This run uses the IHP SG13G2 PDK with a modified .lib file. The gates' delay, capacitance and power values were changed, so the results differ from those of the original IHP SG13G2. The other PDK files (.lef, .gds, wire RC) are unchanged.

**config.mk**
```make
export PLATFORM = ihp-sg13g2
export DESIGN_NAME = iso7816_exchange_sequencer
export DESIGN_NICKNAME = d
export VERILOG_FILES = /design/src/rtl/iso7816_pkg.sv /design/src/rtl/iso7816_down_counter.sv /design/src/rtl/iso7816_exchange_sequencer.sv
export SDC_FILE = /design/constraint.sdc
export NUM_CORES = 1
export LEC_CHECK = 0
export BUFFER_PORTS_ARGS = -buffer_cell sg13g2_buf_4
export CAP_MARGIN = 20
export CORE_AREA = 25 25 304 168
export CTS_BUF_LIST = sg13g2_buf_8
export DETAILED_ROUTE_END_ITERATION = 10
export DIE_AREA = 0 0 329 193
export LIB_FILES = /design/modified/sg13g2_stdcell_typ_1p20V_25C.lib
export PLACE_DENSITY = 0.49
export SLEW_MARGIN = 20
export SYNTH_ARGS = -nofsm -noshare
export SYNTH_HDL_FRONTEND = slang
export SYNTH_HIERARCHICAL = 1
export SYNTH_SLANG_ARGS = --single-unit
```
**constraint.sdc**
```tcl
create_clock -name clk -period 3.4 [get_ports clk]
set_input_delay 0.34 -clock clk [delete_from_list [all_inputs] [get_ports clk]]
set_output_delay 0.34 -clock clk [all_outputs]
set_load 0.01 [all_outputs]
```
**src/rtl/iso7816_pkg.sv**
```systemverilog
// Shared definitions for the ISO7816 exchange sequencer: state encoding and default widths.
package iso7816_pkg;

  localparam int DEFAULT_WT_WIDTH    = 24;
  localparam int DEFAULT_GUARD_WIDTH = 16;

  typedef enum logic [2:0] {
    ST_IDLE     = 3'd0,
    ST_TX_LOAD  = 3'd1,
    ST_TX_RUN   = 3'd2,
    ST_TX_GUARD = 3'd3,
    ST_RX_WAIT  = 3'd4,
    ST_RX_ACK   = 3'd5,
    ST_DONE     = 3'd6
  } seqState_t;

endpackage

```
**src/rtl/iso7816_down_counter.sv**
```systemverilog
// Loadable down counter that stops at zero; used for guard time and waiting time.
module iso7816_down_counter #(
  parameter int WIDTH = 16
) (
  input  logic             clk,
  input  logic             reset,
  input  logic             load,
  input  logic [WIDTH-1:0] loadValue,
  input  logic             enable,
  output logic [WIDTH-1:0] count,
  output logic             zero
);

  // load wins over enable so a reload and a count in the same cycle keep the reload value
  always_ff @(posedge clk or posedge reset) begin
    if (reset) begin
      count <= '0;
    end else if (load) begin
      count <= loadValue;
    end else if (enable && (count != '0)) begin
      count <= count - WIDTH'(1);
    end
  end

  assign zero = (count == '0);

endmodule

```
**src/rtl/iso7816_exchange_sequencer.sv**
```systemverilog
// Sequences one half-duplex ISO7816 exchange: guarded byte transmission, line turnaround,
// then reception under a waiting-time limit.
module iso7816_exchange_sequencer
  import iso7816_pkg::*;
#(
  parameter int WT_WIDTH    = DEFAULT_WT_WIDTH,
  parameter int GUARD_WIDTH = DEFAULT_GUARD_WIDTH
) (
  input  logic                   clk,
  input  logic                   reset,
  input  logic                   cmdStart,
  input  logic [7:0]             cmdTxLen,
  input  logic [7:0]             cmdRxLen,
  input  logic [GUARD_WIDTH-1:0] guardCycles,
  input  logic [WT_WIDTH-1:0]    waitCycles,
  input  logic [7:0]             txByte,
  input  logic                   txByteValid,
  output logic                   txByteReady,
  output logic [7:0]             rxByte,
  output logic                   rxByteValid,
  output logic                   busy,
  output logic                   done,
  output logic                   timeout,
  output logic                   charError,
  output logic [7:0]             uartTxData,
  output logic                   uartStartTx,
  output logic                   uartAckFlags,
  input  logic                   uartTxRun,
  input  logic                   uartTxFull,
  input  logic [7:0]             uartRxData,
  input  logic                   uartRxReady,
  input  logic                   uartFrameErr,
  input  logic                   uartOverrun,
  input  logic                   uartRxStart
);

  seqState_t state, nextState;

  logic [7:0]             txLeft, rxLeft;
  logic [GUARD_WIDTH-1:0] guardLatched;
  logic [WT_WIDTH-1:0]    waitLatched;
  logic [7:0]             txDataReg, rxByteReg;
  logic                   startTxReg, timeoutReg, charErrorReg, txRunPrev;

  logic                   guardLoad, guardZero;
  logic [GUARD_WIDTH-1:0] guardCount;
  logic                   waitLoad, waitZero;
  logic [WT_WIDTH-1:0]    waitLoadValue, waitCount;

  logic txFire, txFall, rxEvent, timeoutHit;

  assign rxEvent    = uartRxReady | uartFrameErr | uartOverrun;
  assign txFire     = (state == ST_TX_LOAD) & txByteValid & ~uartTxFull & ~uartTxRun;
  assign txFall     = txRunPrev & ~uartTxRun;
  // an rx event or a start bit in the expiry cycle both beat the timeout
  assign timeoutHit = (state == ST_RX_WAIT) & ~rxEvent & ~uartRxStart & waitZero;

  always_comb begin
    nextState     = state;
    guardLoad     = 1'b0;
    waitLoad      = 1'b0;
    waitLoadValue = waitLatched;
    case (state)
      ST_IDLE: begin
        if (cmdStart) begin
          if (cmdTxLen != 8'd0) begin
            nextState = ST_TX_LOAD;
          end else if (cmdRxLen != 8'd0) begin
            nextState     = ST_RX_WAIT;
            waitLoad      = 1'b1;
            waitLoadValue = waitCycles;
          end else begin
            nextState = ST_DONE;
          end
        end
      end
      ST_TX_LOAD: begin
        if (txFire) nextState = ST_TX_RUN;
      end
      ST_TX_RUN: begin
        if (txFall) begin
          nextState = ST_TX_GUARD;
          guardLoad = 1'b1;
        end
      end
      ST_TX_GUARD: begin
        if (guardZero) begin
          if (txLeft != 8'd0) begin
            nextState = ST_TX_LOAD;
          end else if (rxLeft != 8'd0) begin
            nextState = ST_RX_WAIT;
            waitLoad  = 1'b1;
          end else begin
            nextState = ST_DONE;
          end
        end
      end
      ST_RX_WAIT: begin
        if (rxEvent) begin
          nextState = ST_RX_ACK;
        end else if (uartRxStart) begin
          waitLoad = 1'b1;
        end else if (waitZero) begin
          nextState = ST_DONE;
        end
      end
      ST_RX_ACK: begin
        if (rxLeft <= 8'd1) begin
          nextState = ST_DONE;
        end else begin
          nextState = ST_RX_WAIT;
          waitLoad  = 1'b1;
        end
      end
      ST_DONE: nextState = ST_IDLE;
      default: nextState = ST_IDLE;
    endcase
  end

  always_ff @(posedge clk or posedge reset) begin
    if (reset) begin
      state        <= ST_IDLE;
      txLeft       <= 8'd0;
      rxLeft       <= 8'd0;
      guardLatched <= '0;
      waitLatched  <= '0;
      txDataReg    <= 8'd0;
      rxByteReg    <= 8'd0;
      startTxReg   <= 1'b0;
      timeoutReg   <= 1'b0;
      charErrorReg <= 1'b0;
      txRunPrev    <= 1'b0;
    end else begin
      state      <= nextState;
      txRunPrev  <= uartTxRun;
      startTxReg <= txFire;
      if ((state == ST_IDLE) && cmdStart) begin
        txLeft       <= cmdTxLen;
        rxLeft       <= cmdRxLen;
        guardLatched <= guardCycles;
        waitLatched  <= waitCycles;
        timeoutReg   <= 1'b0;
        charErrorReg <= 1'b0;
      end
      if (txFire) begin
        txDataReg <= txByte;
        if (txLeft != 8'd0) txLeft <= txLeft - 8'd1;
      end
      if ((state == ST_RX_WAIT) && rxEvent) rxByteReg <= uartRxData;
      if (state == ST_RX_ACK) begin
        charErrorReg <= charErrorReg | uartFrameErr | uartOverrun;
        if (rxLeft != 8'd0) rxLeft <= rxLeft - 8'd1;
      end
      if (timeoutHit) timeoutReg <= 1'b1;
    end
  end

  iso7816_down_counter #(.WIDTH(GUARD_WIDTH)) guardCounter (
    .clk       (clk),
    .reset     (reset),
    .load      (guardLoad),
    .loadValue (guardLatched),
    .enable    (state == ST_TX_GUARD),
    .count     (guardCount),
    .zero      (guardZero)
  );

  iso7816_down_counter #(.WIDTH(WT_WIDTH)) waitCounter (
    .clk       (clk),
    .reset     (reset),
    .load      (waitLoad),
    .loadValue (waitLoadValue),
    .enable    (state == ST_RX_WAIT),
    .count     (waitCount),
    .zero      (waitZero)
  );

  // status outputs decode straight from the state register so reset clears them at once
  assign busy         = (state != ST_IDLE) && (state != ST_DONE);
  assign done         = (state == ST_DONE);
  assign rxByteValid  = (state == ST_RX_ACK);
  assign uartAckFlags = (state == ST_RX_ACK);
  assign txByteReady  = txFire;
  assign rxByte       = rxByteReg;
  assign uartTxData   = txDataReg;
  assign uartStartTx  = startTxReg;
  assign timeout      = timeoutReg;
  assign charError    = charErrorReg;

endmodule

```
**ihp-sg13g2_excerpts/config.mk**
```make
# Some lines of ihp-sg13g2/config.mk
# A value set with ?= is a default, which the design's own settings replace.
export DONT_USE_CELLS += \
sg13g2_lgcp_1 \
sg13g2_sighold \
sg13g2_slgcp_1 \
sg13g2_dfrbp_2
export MIN_ROUTING_LAYER    ?= Metal2
export MAX_ROUTING_LAYER    ?= Metal5
```
**ihp-sg13g2_excerpts/tech.lef**
```lef
# Some lines of ihp-sg13g2/lef/sg13g2_tech.lef
LAYER Metal2
  TYPE ROUTING ;
  DIRECTION VERTICAL ;
  PITCH 0.48 ;
  WIDTH 0.20 ;
END Metal2
LAYER Metal3
  TYPE ROUTING ;
  DIRECTION HORIZONTAL ;
  PITCH 0.42 ;
  WIDTH 0.20 ;
END Metal3
LAYER Metal4
  TYPE ROUTING ;
  DIRECTION VERTICAL ;
  PITCH 0.48 ;
  WIDTH 0.20 ;
END Metal4
LAYER Metal5
  TYPE ROUTING ;
  DIRECTION HORIZONTAL ;
  PITCH 0.42 ;
  WIDTH 0.20 ;
END Metal5
# Some lines of ihp-sg13g2/lef/sg13g2_stdcell.lef
SITE CoreSite
  CLASS CORE ;
  SIZE 0.48 BY 3.78 ;
END CoreSite
```
**ihp-sg13g2_excerpts/setRC.tcl**
```tcl
# Some lines of ihp-sg13g2/setRC.tcl
# kohm/um and pF/um, for estimates until the routed wires are extracted.
set_layer_rc -layer Metal2 -resistance 2.53519E-03 -capacitance 1.69121E-04
set_layer_rc -layer Metal3 -resistance 1.54329E-03 -capacitance 1.82832E-04
set_layer_rc -layer Metal4 -resistance 6.31424E-04 -capacitance 1.66454E-04
set_layer_rc -layer Metal5 -resistance 6.84051E-04 -capacitance 8.57431E-05
set_wire_rc -signal -resistance 2.07259E-03 -capacitance 1.73072E-04
set_wire_rc -clock -resistance 2.48603E-03 -capacitance 1.44812E-04
```
**ihp-sg13g2_excerpts/modified/cells.lib**
```liberty
/* Modified .lib (not the original IHP SG13G2 values) */
/* An excerpt, not the whole library; the values are the modified ones that the flow read. Cells:
   for some kinds of gate, the type with the most instances after synthesis. It also covers part of
   the worst setup path after synthesis. Some of that path's arcs have their delay table, with only
   the index points near the path's slews and loads. Where several tables fit an arc's edges, the
   slowest sets its delay; tables that set no delay on this path are left out. Further tables are
   examples, with their first few index points only. Other cells, attributes and tables are omitted.
   */
/* /design/modified/sg13g2_stdcell_typ_1p20V_25C.lib (modified) */
library (sg13g2_stdcell_typ_1p20V_25C) {
  delay_model : table_lookup;
  capacitive_load_unit (1,pf);
  leakage_power_unit : "1pW";
  time_unit : "1ns";
  voltage_unit : "1V";
  input_threshold_pct_fall : 50;
  input_threshold_pct_rise : 50;
  nom_voltage : 1.2;
  output_threshold_pct_fall : 50;
  output_threshold_pct_rise : 50;
  slew_lower_threshold_pct_fall : 20;
  slew_lower_threshold_pct_rise : 20;
  slew_upper_threshold_pct_fall : 80;
  slew_upper_threshold_pct_rise : 80;
  power_lut_template (POWER_7x7ds1) {
    variable_1 : input_transition_time;
    variable_2 : total_output_net_capacitance;
  }
  lu_table_template (TIMING_DELAY_7x7ds1) {
    variable_1 : input_net_transition;
    variable_2 : total_output_net_capacitance;
  }
  power_lut_template (passive_POWER_7x1ds1) {
    variable_1 : input_transition_time;
  }
  cell (sg13g2_a21oi_1) {
    area : 9.072;
    cell_leakage_power : 98.4502;
    pin (Y) {
      direction : "output";
      function : "!((A1*A2)+B1)";
      timing () {
        related_pin : "A1";
        timing_sense : negative_unate;
        timing_type : combinational;
        cell_rise (TIMING_DELAY_7x7ds1) {
          index_1 ("0.0186, 0.0966");
          index_2 ("0.001, 0.0234");
          values ( \
            "0.0722417, 0.275203", \
            "0.111878, 0.325189" \
          );
        }
      }
    }
    pin (A1) {
      direction : "input";
      capacitance : 0.00443046;
    }
    pin (A2) {
      direction : "input";
      capacitance : 0.00448275;
    }
    pin (B1) {
      direction : "input";
      capacitance : 0.00423109;
    }
  }
  cell (sg13g2_and2_1) {
    area : 9.072;
    cell_leakage_power : 203.663;
    pin (X) {
      direction : "output";
      function : "(A*B)";
      timing () {
        related_pin : "A";
        timing_sense : positive_unate;
        timing_type : combinational;
        cell_rise (TIMING_DELAY_7x7ds1) {
          index_1 ("0.0186, 0.0966");
          index_2 ("0.001, 0.0234");
          values ( \
            "0.0729272, 0.14859", \
            "0.108336, 0.18507" \
          );
        }
      }
    }
    pin (A) {
      direction : "input";
      capacitance : 0.0029748;
    }
    pin (B) {
      direction : "input";
      capacitance : 0.00296726;
    }
  }
  cell (sg13g2_buf_2) {
    area : 9.072;
    cell_leakage_power : 181.545;
    pin (X) {
      direction : "output";
      function : "A";
      timing () {
        related_pin : "A";
        timing_sense : positive_unate;
        timing_type : combinational;
        cell_fall (TIMING_DELAY_7x7ds1) {
          index_1 ("0.0186, 0.0966");
          index_2 ("0.001, 0.0468, 0.078");
          values ( \
            "0.093403, 0.187529, 0.24129", \
            "0.148913, 0.245028, 0.298919" \
          );
        }
      }
    }
    pin (A) {
      direction : "input";
      capacitance : 0.00311692;
    }
  }
  cell (sg13g2_dfrbpq_1) {
    area : 48.9888;
    cell_leakage_power : 561.568;
    pin (Q) {
      direction : "output";
      function : "IQ";
      timing () {
        related_pin : "CLK";
        timing_sense : non_unate;
        timing_type : rising_edge;
        cell_fall (TIMING_DELAY_7x7ds1) {
          index_1 ("0.0186, 0.0966");
          index_2 ("0.001, 0.0234, 0.039");
          values ( \
            "0.185142, 0.250942, 0.292477", \
            "0.230273, 0.296224, 0.337924" \
          );
        }
      }
    }
    pin (CLK) {
      direction : "input";
      capacitance : 0.00401604;
      internal_power () {
        rise_power (passive_POWER_7x1ds1) {
          index_1 ("0.0186, 0.0966, 0.174");
          values ( \
            "0.0100526, 0.00970106, 0.00972508" \
          );
        }
      }
    }
    pin (D) {
      direction : "input";
      capacitance : 0.00205845;
    }
    pin (RESET_B) {
      direction : "input";
      capacitance : 0.00737566;
    }
    ff (IQ,IQN) {
      clear : "RESET_B'";
      clocked_on : "CLK";
      next_state : "D";
    }
  }
  cell (sg13g2_inv_1) {
    area : 5.4432;
    cell_leakage_power : 98.285;
    pin (Y) {
      direction : "output";
      function : "!(A)";
      timing () {
        related_pin : "A";
        timing_sense : negative_unate;
        timing_type : combinational;
        cell_rise (TIMING_DELAY_7x7ds1) {
          index_1 ("0.0186, 0.0966, 0.174");
          index_2 ("0.001, 0.0234");
          values ( \
            "0.0195365, 0.0806521", \
            "0.0378417, 0.12101", \
            "0.0469863, 0.152978" \
          );
        }
      }
    }
    pin (A) {
      direction : "input";
      capacitance : 0.00355564;
    }
  }
  cell (sg13g2_mux2_1) {
    area : 18.144;
    cell_leakage_power : 367.045;
    pin (X) {
      direction : "output";
      function : "(!S*A0)+(S*A1)";
      timing () {
        related_pin : "S";
        timing_sense : negative_unate;
        timing_type : combinational;
        when : "(A0 * !A1)";
        cell_fall (TIMING_DELAY_7x7ds1) {
          index_1 ("0.3294, 0.6408, 1.263");
          index_2 ("0.001, 0.0234");
          values ( \
            "0.210355, 0.272377", \
            "0.252312, 0.314357", \
            "0.310424, 0.373143" \
          );
        }
      }
      internal_power () {
        related_pin : "S";
        rise_power (POWER_7x7ds1) {
          index_1 ("0.0186, 0.0966");
          index_2 ("0.001, 0.0234, 0.039");
          values ( \
            "0.00925831, 0.00964652, 0.00967457", \
            "0.00916514, 0.00953366, 0.00959323" \
          );
        }
      }
    }
    pin (A0) {
      direction : "input";
      capacitance : 0.00383716;
    }
    pin (A1) {
      direction : "input";
      capacitance : 0.00398076;
    }
    pin (S) {
      direction : "input";
      capacitance : 0.00696943;
    }
  }
  cell (sg13g2_nand2_1) {
    area : 7.2576;
    cell_leakage_power : 109.682;
    pin (Y) {
      direction : "output";
      function : "!(A*B)";
    }
    pin (A) {
      direction : "input";
      capacitance : 0.00314566;
    }
    pin (B) {
      direction : "input";
      capacitance : 0.00324615;
    }
  }
  cell (sg13g2_nand3_1) {
    area : 9.072;
    pin (Y) {
      direction : "output";
      function : "!(A*B*C)";
      timing () {
        related_pin : "C";
        timing_sense : negative_unate;
        timing_type : combinational;
        cell_rise (TIMING_DELAY_7x7ds1) {
          index_1 ("0.0966, 0.174, 0.3294");
          index_2 ("0.001, 0.0234");
          values ( \
            "0.111774, 0.252662", \
            "0.143496, 0.317108", \
            "0.185807, 0.419187" \
          );
        }
      }
    }
    pin (A) {
      direction : "input";
      capacitance : 0.00313895;
    }
    pin (B) {
      direction : "input";
      capacitance : 0.00328034;
    }
    pin (C) {
      direction : "input";
      capacitance : 0.0032473;
    }
  }
  cell (sg13g2_nor2_1) {
    area : 7.2576;
    cell_leakage_power : 77.9481;
    pin (Y) {
      direction : "output";
      function : "!(A+B)";
      timing () {
        related_pin : "A";
        timing_sense : negative_unate;
        timing_type : combinational;
        cell_rise (TIMING_DELAY_7x7ds1) {
          index_1 ("0.0186, 0.0966, 0.174");
          index_2 ("0.001, 0.0234");
          values ( \
            "0.070892, 0.29223", \
            "0.110882, 0.344828", \
            "0.132611, 0.390721" \
          );
        }
      }
    }
    pin (A) {
      direction : "input";
      capacitance : 0.00352719;
    }
    pin (B) {
      direction : "input";
      capacitance : 0.00338611;
    }
  }
  cell (sg13g2_o21ai_1) {
    area : 9.072;
    cell_leakage_power : 134.238;
    pin (Y) {
      direction : "output";
      function : "!((A1+A2)*B1)";
      timing () {
        related_pin : "A1";
        timing_sense : negative_unate;
        timing_type : combinational;
        cell_rise (TIMING_DELAY_7x7ds1) {
          index_1 ("0.0186, 0.0966, 0.174");
          index_2 ("0.001, 0.0234, 0.039");
          values ( \
            "0.0655047, 0.219154, 0.324364", \
            "0.0934413, 0.250911, 0.356399", \
            "0.111606, 0.27809, 0.383963" \
          );
        }
      }
      internal_power () {
        related_pin : "B1";
        rise_power (POWER_7x7ds1) {
          index_1 ("0.0186, 0.0966, 0.174");
          index_2 ("0.001, 0.0234");
          values ( \
            "0.0012946, 0.00168719", \
            "0.00117737, 0.00150676", \
            "0.00129071, 0.00139619" \
          );
        }
      }
    }
    pin (A1) {
      direction : "input";
      capacitance : 0.00512476;
    }
    pin (A2) {
      direction : "input";
      capacitance : 0.00507771;
    }
    pin (B1) {
      direction : "input";
      capacitance : 0.00487864;
    }
  }
  cell (sg13g2_or2_1) {
    area : 9.072;
    cell_leakage_power : 152.81;
    pin (X) {
      direction : "output";
      function : "(A+B)";
    }
    pin (A) {
      direction : "input";
      capacitance : 0.00320937;
    }
    pin (B) {
      direction : "input";
      capacitance : 0.00298626;
    }
  }
  cell (sg13g2_or4_1) {
    area : 14.5152;
    pin (X) {
      direction : "output";
      function : "(A+B+C+D)";
      timing () {
        related_pin : "C";
        timing_sense : positive_unate;
        timing_type : combinational;
        cell_fall (TIMING_DELAY_7x7ds1) {
          index_1 ("0.0966, 0.174, 0.3294");
          index_2 ("0.001, 0.0234");
          values ( \
            "0.34152, 0.496875", \
            "0.379551, 0.536426", \
            "0.440066, 0.602247" \
          );
        }
      }
    }
    pin (A) {
      direction : "input";
      capacitance : 0.00336421;
    }
    pin (B) {
      direction : "input";
      capacitance : 0.0032463;
    }
    pin (C) {
      direction : "input";
      capacitance : 0.00320371;
    }
    pin (D) {
      direction : "input";
      capacitance : 0.00309698;
    }
  }
  cell (sg13g2_xnor2_1) {
    area : 14.5152;
    cell_leakage_power : 290.203;
    pin (Y) {
      direction : "output";
      function : "!(A^B)";
      timing () {
        related_pin : "A";
        timing_sense : non_unate;
        timing_type : combinational;
        cell_rise (TIMING_DELAY_7x7ds1) {
          index_1 ("0.0186, 0.0966");
          index_2 ("0.001, 0.0234");
          values ( \
            "0.0908415, 0.311313", \
            "0.136836, 0.365034" \
          );
        }
      }
    }
    pin (A) {
      direction : "input";
      capacitance : 0.00624019;
    }
    pin (B) {
      direction : "input";
      capacitance : 0.00564802;
    }
  }
}
```
The following results are with the modified .lib, not the original.
Yosys cells after proc, flatten, opt, wreduce, memory -nomap -nowiden

Index checks and enable logic that the tools add are counted.
W data, S select, Z words.

Bits in registers: 119
Bits in latches: 0
Memory bits (writable): 0
ROM bits: 0
Output and inout bits: 24
Word-level logic and storage cells: 108
Memories kept: 0

Add/sub/neg operators: 4
Multiply operators: 0
Divide/modulo/power cells: 0
$lt $le $gt $ge: 1
Equal/unequal tests: 13
Shifts and indexed selects: 0
Muxes and demuxes: 42
Bitwise gates (word level): 15
Reduce and logical (&&, ||, !) cells: 20

Operator list:

| operator                | number |
|---|---|
| $mux W24                | 6 |
| $mux W8                 | 6 |
| $mux W16                | 2 |
| $reduce_bool A8 Y1      | 4 |
| $mux W3                 | 9 |
| $logic_not A24 Y1       | 1 |
| $reduce_bool A24 Y1     | 1 |
| $sub A24 B1 Y24 const B | 1 |
| $pmux W3 S6             | 1 |
| $logic_not A16 Y1       | 1 |
| $reduce_bool A16 Y1     | 1 |
| $sub A16 B1 Y16 const B | 1 |
| $sub A8 B1 Y8 const B   | 2 |
| $mux W1                 | 14 |
| $eq A3 B3 Y1 const B    | 3 |
| $ne A3 B3 Y1 const B    | 3 |
| $le A8 B1 Y1 const B    | 1 |
| $ne A2 B2 Y1 const B    | 4 |
| $reduce_bool A2 Y1      | 4 |
| $and A1 B1 Y1           | 7 |
| $eq A3 B2 Y1 const B    | 2 |
| $mux W2                 | 3 |
| $reduce_and A6 Y1       | 1 |
| $logic_and A1 B1 Y1     | 5 |
| other kinds (6)         | 12 |

Logic depth before layout (Yosys ltp)

Word-level depth: 7
Gate-level depth with buffers: 10
Gate-level depth less buffers: 8

By module

The synthesis kept the hierarchy.

Modules (own cells, without submodules):

| module                              | instances | cells an instance | area an instance (µm²) | seq. area each (µm²) |
|---|---|---|---|---|
| iso7816_exchange_sequencer          | 1         | 334               | 7028.7                 | 3870.1 |
| iso7816_down_counter (waitCounter)  | 1         | 154               | 2447.6                 | 1175.7 |
| iso7816_down_counter (guardCounter) | 1         | 106               | 1725.5                 | 783.8 |

Least setup slack after synthesis

OpenSTA, ideal clock, no wires.

Path type: reg2reg
From: reg guardCounter.count[10]
To: reg waitCounter.count[15]
Library setup time: 146 ps
Data arrival time: 2564 ps
Setup slack: 690 ps
Cell stages (with the launch flop): 10
Path buffers: 3
Cells stage by stage: dfrbpq_1 > or3_1 > or4_1 > buf_2 > nor2_1 > nand4_1 > nand3_1 > buf_2 > buf_1 > mux2_1

Cells in the longest elaborated chain, start to end: 4

Ends and longest elaborated chain:

| item                                           | RTL line                         | source |
|---|---|---|
| start: declaration                             | iso7816_down_counter.sv:10       | `output logic [WIDTH-1:0] count,` |
| start signal: assignment                       | iso7816_down_counter.sv:19       | `count <= loadValue;` |
| start signal: assignment                       | iso7816_down_counter.sv:21       | `count <= count - WIDTH'(1);` |
| $logic_not A16 Y1 *                            | iso7816_down_counter.sv:25       | `assign zero = (count == '0);` |
| net guardZero                                  | iso7816_exchange_sequencer.sv:45 | `logic guardLoad, guardZero;` |
| $mux W1 *                                      | iso7816_exchange_sequencer.sv:87 | `if (guardZero) begin` |
| $pmux W1 S4 *                                  | iso7816_exchange_sequencer.sv:63 | `case (state)` |
| net waitLoad                                   | iso7816_exchange_sequencer.sv:47 | `logic waitLoad, waitZero;` |
| $mux W24 or $reduce_bool A2 Y1 (tied branches) | n/a                              |  |
| end signal: assignment                         | iso7816_down_counter.sv:19       |  |
| end signal: assignment                         | iso7816_down_counter.sv:21       |  |
| end: declaration                               | iso7816_down_counter.sv:10       |  |

The timed path passes the listed nets; every way through them passes the cells marked *.
A chain may end at the register's enable or synchronous reset.

Worst setup path in the final report

From: reg state[0]
To: out rxByteValid

Cells in the longest elaborated chain, start to end: 1

Ends and longest elaborated chain:

| item                     | RTL line                          | source |
|---|---|---|
| start: declaration       | iso7816_exchange_sequencer.sv:37  | `seqState_t state, nextState;` |
| start signal: assignment | iso7816_exchange_sequencer.sv:134 | `state <= nextState;` |
| $eq A3 B3 Y1             | iso7816_exchange_sequencer.sv:181 | `assign rxByteValid = (state == ST_RX_ACK);` |
| end: declaration         | iso7816_exchange_sequencer.sv:20  | `output logic rxByteValid,` |

Every way passes these cells.

The excerpt's cells in the synthesized netlist

Cells by type:

| library cell                  | number | total area (µm²) |
|---|---|---|
| dfrbpq_1                      | 119    | 5829.7 |
| mux2_1                        | 90     | 1633.0 |
| o21ai_1                       | 64     | 580.6 |
| nand2_1                       | 44     | 319.3 |
| nor2_1                        | 37     | 268.5 |
| inv_1                         | 24     | 130.6 |
| a21oi_1                       | 22     | 199.6 |
| xnor2_1                       | 18     | 261.3 |
| buf_2                         | 15     | 136.1 |
| and2_1                        | 10     | 90.7 |
| nand3_1                       | 10     | 90.7 |
| or2_1                         | 8      | 72.6 |
| or4_1                         | 7      | 101.6 |
| types not in the excerpt (23) | 126    | 1487.4 |
| total                         | 594    | 11201.7 |

Slew, load and delay along the worst setup path after synthesis

OpenSTA, ideal clock, no wires.

Path type: reg2reg
Clock arrival at the launching flip-flop: 0.0000 ns

Arc by arc:

| library cell | arc    | edge in and out | input transition (ns) | fanout | load capacitance (pF) | cell delay (ns) | output arrival (ns) |
|---|---|---|---|---|---|---|---|
| dfrbpq_1     | CLK->Q | rise->fall      | 0.0000                | 3      | 0.0128                | 0.2091          | 0.2091 |
| or3_1        | B->X   | fall->fall      | 0.0581                | 4      | 0.0157                | 0.3413          | 0.5505 |
| or4_1        | C->X   | fall->fall      | 0.1287                | 1      | 0.0031                | 0.3717          | 0.9222 |
| buf_2        | A->X   | fall->fall      | 0.0766                | 9      | 0.0363                | 0.2084          | 1.1306 |
| nor2_1       | A->Y   | fall->rise      | 0.1035                | 3      | 0.0110                | 0.2180          | 1.3486 |
| nand4_1      | A->Y   | rise->fall      | 0.1931                | 1      | 0.0031                | 0.2250          | 1.5736 |
| nand3_1      | C->Y   | fall->rise      | 0.1856                | 1      | 0.0032                | 0.1639          | 1.7376 |
| buf_2        | A->X   | rise->rise      | 0.1166                | 10     | 0.0332                | 0.2298          | 1.9673 |
| buf_1        | A->X   | rise->rise      | 0.1218                | 10     | 0.0562                | 0.3790          | 2.3464 |
| mux2_1       | S->X   | rise->fall      | 0.3614                | 1      | 0.0021                | 0.2176          | 2.5640 |

Data arrival time: 2.5640 ns
Data required time: 3.2536 ns
Setup slack: 0.6896 ns

The following results are with the modified .lib, not the original.
==> results.txt <==
Layout cell share with drive strength beyond 1: 20.93%
Total CTS buffers: 49
DR iter-0 viols: 186
Syn_area_per_cell: 18.86 µm²
Distinct cells, synth: 36
Commonest non-fill, non-tap cell in the layout: dfrbpq_1
Worst setup SP type: flip-flop
Vias: 5098
Area grow syn2layout: 32.25%
Max-fanout violation count: 1
Fin crit period: 2.959 ns
Area contributors post-synth: dfrbpq_1 (52%), mux2_1 (15%), o21ai_1 (5.2%)
Layout net count: 911
DRT antenna net count: 0
Critical Path Fanout Max: 8
Drt first pass iters: 4
Clock Skew: 0.01123 ns
Synthesized Nets: 676
R2r startpoint: guardCounter/count[9]$_DFFE_PP0P_
RSZ-0062 raised after global routing: false
TritonCTS clock tree: done
CTS Sinks: 119
Post-DP HPWL: 20040 µm
Core Area: 38940 µm²
Sum Neg Setup Slack: 0 ns
Total length of routed wires: 25470 µm
PortBufs: 105
FF-to-FF path depth: 9
Diodes inserted: 0
Post-Syn Area: 11200 µm²
Worst vdd ir: 5.810 mV
GRT Residual Overflow: 0
Hold Violations, Final: 0
Synthesis-stage register bit count: 119
Status: complete, but fails checks
Post-synth top area share: 52.04%
Critical Path Sink: rxByteValid
Drt via density: 6.098
Skew-Pair Late Insertion Delay: 0.53 ns
Final period util: 87.04%
Final setup fails: 0
CTS HTree Levels: 5
Syn Inst Count: 594
Slew Viols, Final: 0
Post-synthesis sequential area ratio: 52.04%
# rows: 37
Critical path capture point type: output port
Die H: 193 µm
Reg2reg setup slack: 0.45 ns
Max-capacitance violation count: 0
DR WL/cell: 30.46 µm
Gpl congestion: 0.5478
Vias in the first global route: 5519
CP startpoint: state[0]$_DFFE_PP0P_
Tap cells: 0
Filler cells: 2406
I/O pin cnt: 106
Largest net degree at the start of global routing: 17
Starting density of the core: 28.77%
Clock slew seen by the registers of the worst setup and hold paths: 0.04 ns
Initial antenna violation count: 0
Static leakage: 2.499 µW
Worst hold start: guardCycles[8]
Max_slew headroom: 74.06%
DRC: 0
Root buf cell: buf_8
Synth area leader: dfrbpq_1
Tot GR Track Use: 5.372%
Critical path arrival: 2.62 ns
Slew of the pin with the lowest slew margin: 0.6505 ns
Worst reg2reg endpoint: waitCounter/count[14]$_DFFE_PP0P_
DP Worst Slack: 0.2650 ns
Die Footprint: 63500 µm²
Die X: 329 µm
Data required time at the worst endpoint: 3.06 ns
Fmax: 337.9 MHz
First-pass GRT wire length: 38770 µm
Power per Cell Area: 343.2 nW/µm²
WS Path Type: flip-flop to output port
HP Class: input pin to flip-flop
Setup ws final: 0.4408 ns
Yosys warning count: 5
CTS Buffer Depth: 3
Failing checks: fanout limit
Most frequent cells in the layout: dfrbpq_1 (119), buf_4 (106), mux2_1 (90)
==> cell type report <==
class | count | area, µm² | area share [%]
Timing Repair Buffer | 213 | 2725 | 18.40
Clock buffer | 49 | 1156 | 7.802
Multi-Input combinational cell | 421 | 4917 | 33.19
Sequential cell | 119 | 5830 | 39.35
Clock inverter | 9 | 48.99 | 0.3307
Inverter | 25 | 137.9 | 0.9308
==> synthesized netlist by cell type, drive strengths merged <==
cell / number
nand2b: 12
a221oi: 5
nand3b: 5
and2: 10
a21oi: 22
nor2: 37
xnor2: 18
xor2: 7
o21ai: 64
mux2: 91
nor3: 22
buf: 28
a21o: 3
nand2: 45
nand3: 10
or4: 7
and4: 3
inv: 25
dlygate4sd2: 1
and3: 2
nand4: 8
or3: 6
a22oi: 10
nor2b: 7
nor4: 17
dfrbpq: 119
or2: 10
==> per-stage QoR <==
step / power, µW / utilization, % / hold WS (ns) / instances / instance area (µm²)
final: 5085 / 38.05 / 0.03691 / 836 / 14810
after CTS: 5097 / 37.07 / 0.0008386 / 812 / 14440
after global placement: 3675 / 33.27 / 0.3502 / 737 / 12950
after global routing: 5343 / 38.05 / 0.0007390 / 836 / 14810
after detailed placement: 3705 / 33.27 / 0.3528 / 737 / 12950
after floorplan: 3365 / - / 0.3317 / 594 / 11200
==> sequential cells by signal (all words and copies together), names as in the netlist, 3 cells and up <==
signal	flops
guardCounter/count	16
guardLatched	16
rxByte	8
rxLeft	8
state	3
txLeft	8
uartTxData	8
waitCounter/count	24
waitLatched	24
==> report_power, final <==
part	internal (µW)	switching (µW)	total [µW]
Combinational	537	572	1110
Sequential	2340	262	2600
Clock	768	602	1370
Total	3650	1440	5080
==> worst min path at each step <==
stage,end,slack (ns),cells after the start
floorplan,rxLeft[7]$_DFF_PP0_,0.33,2
global placement,rxLeft[7]$_DFF_PP0_,0.35,2
detailed placement,rxLeft[7]$_DFF_PP0_,0.35,2
CTS,guardLatched[5]$_DFFE_PP0P_,0.0008,2
global route,waitLatched[18]$_DFFE_PP0P_,0.0007,2
finish,guardLatched[8]$_DFFE_PP0P_,0.04,2
==> cells by family (layout without fill, tap and decap cells) <==
family | after synthesis | count (layout) | synth area share [%]
simple gates | 201 | 201 | 16.94
flops | 119 | 119 | 52.04
compound gates | 104 | 104 | 8.921
mux | 91 | 91 | 14.76
buf+inv | 54 | 296 | 4.098
xor+xnor | 25 | 25 | 3.240
==> worst max-delay path: stages (launching register included) <==
cell and delay (ns):
dfrbpq_1 0.23, buf_1 0.27, buf_1 0.32, nand3b_1 0.30
buf_1 0.31, inv_2 0.07, buf_1 0.30, buf_4 0.29
==> layer usage <==
metal,track usage (%),vias to the layer above,wire (µm)
Metal5,0,-,0
Metal1,-,2683,-
Metal3,10.10,65,13100
Metal4,0,0,229
Metal2,11.49,2350,12140
==> timing repair <==
action                                 in CTS  in global routing
setup endpoints to repair                   0                  8
setup buffers                               0                  2
hold buffers                               17                 22
gates resized for setup                     0                  1
endpoints found under the hold margin      17                 22
Power figures use the tool's default switching activity.
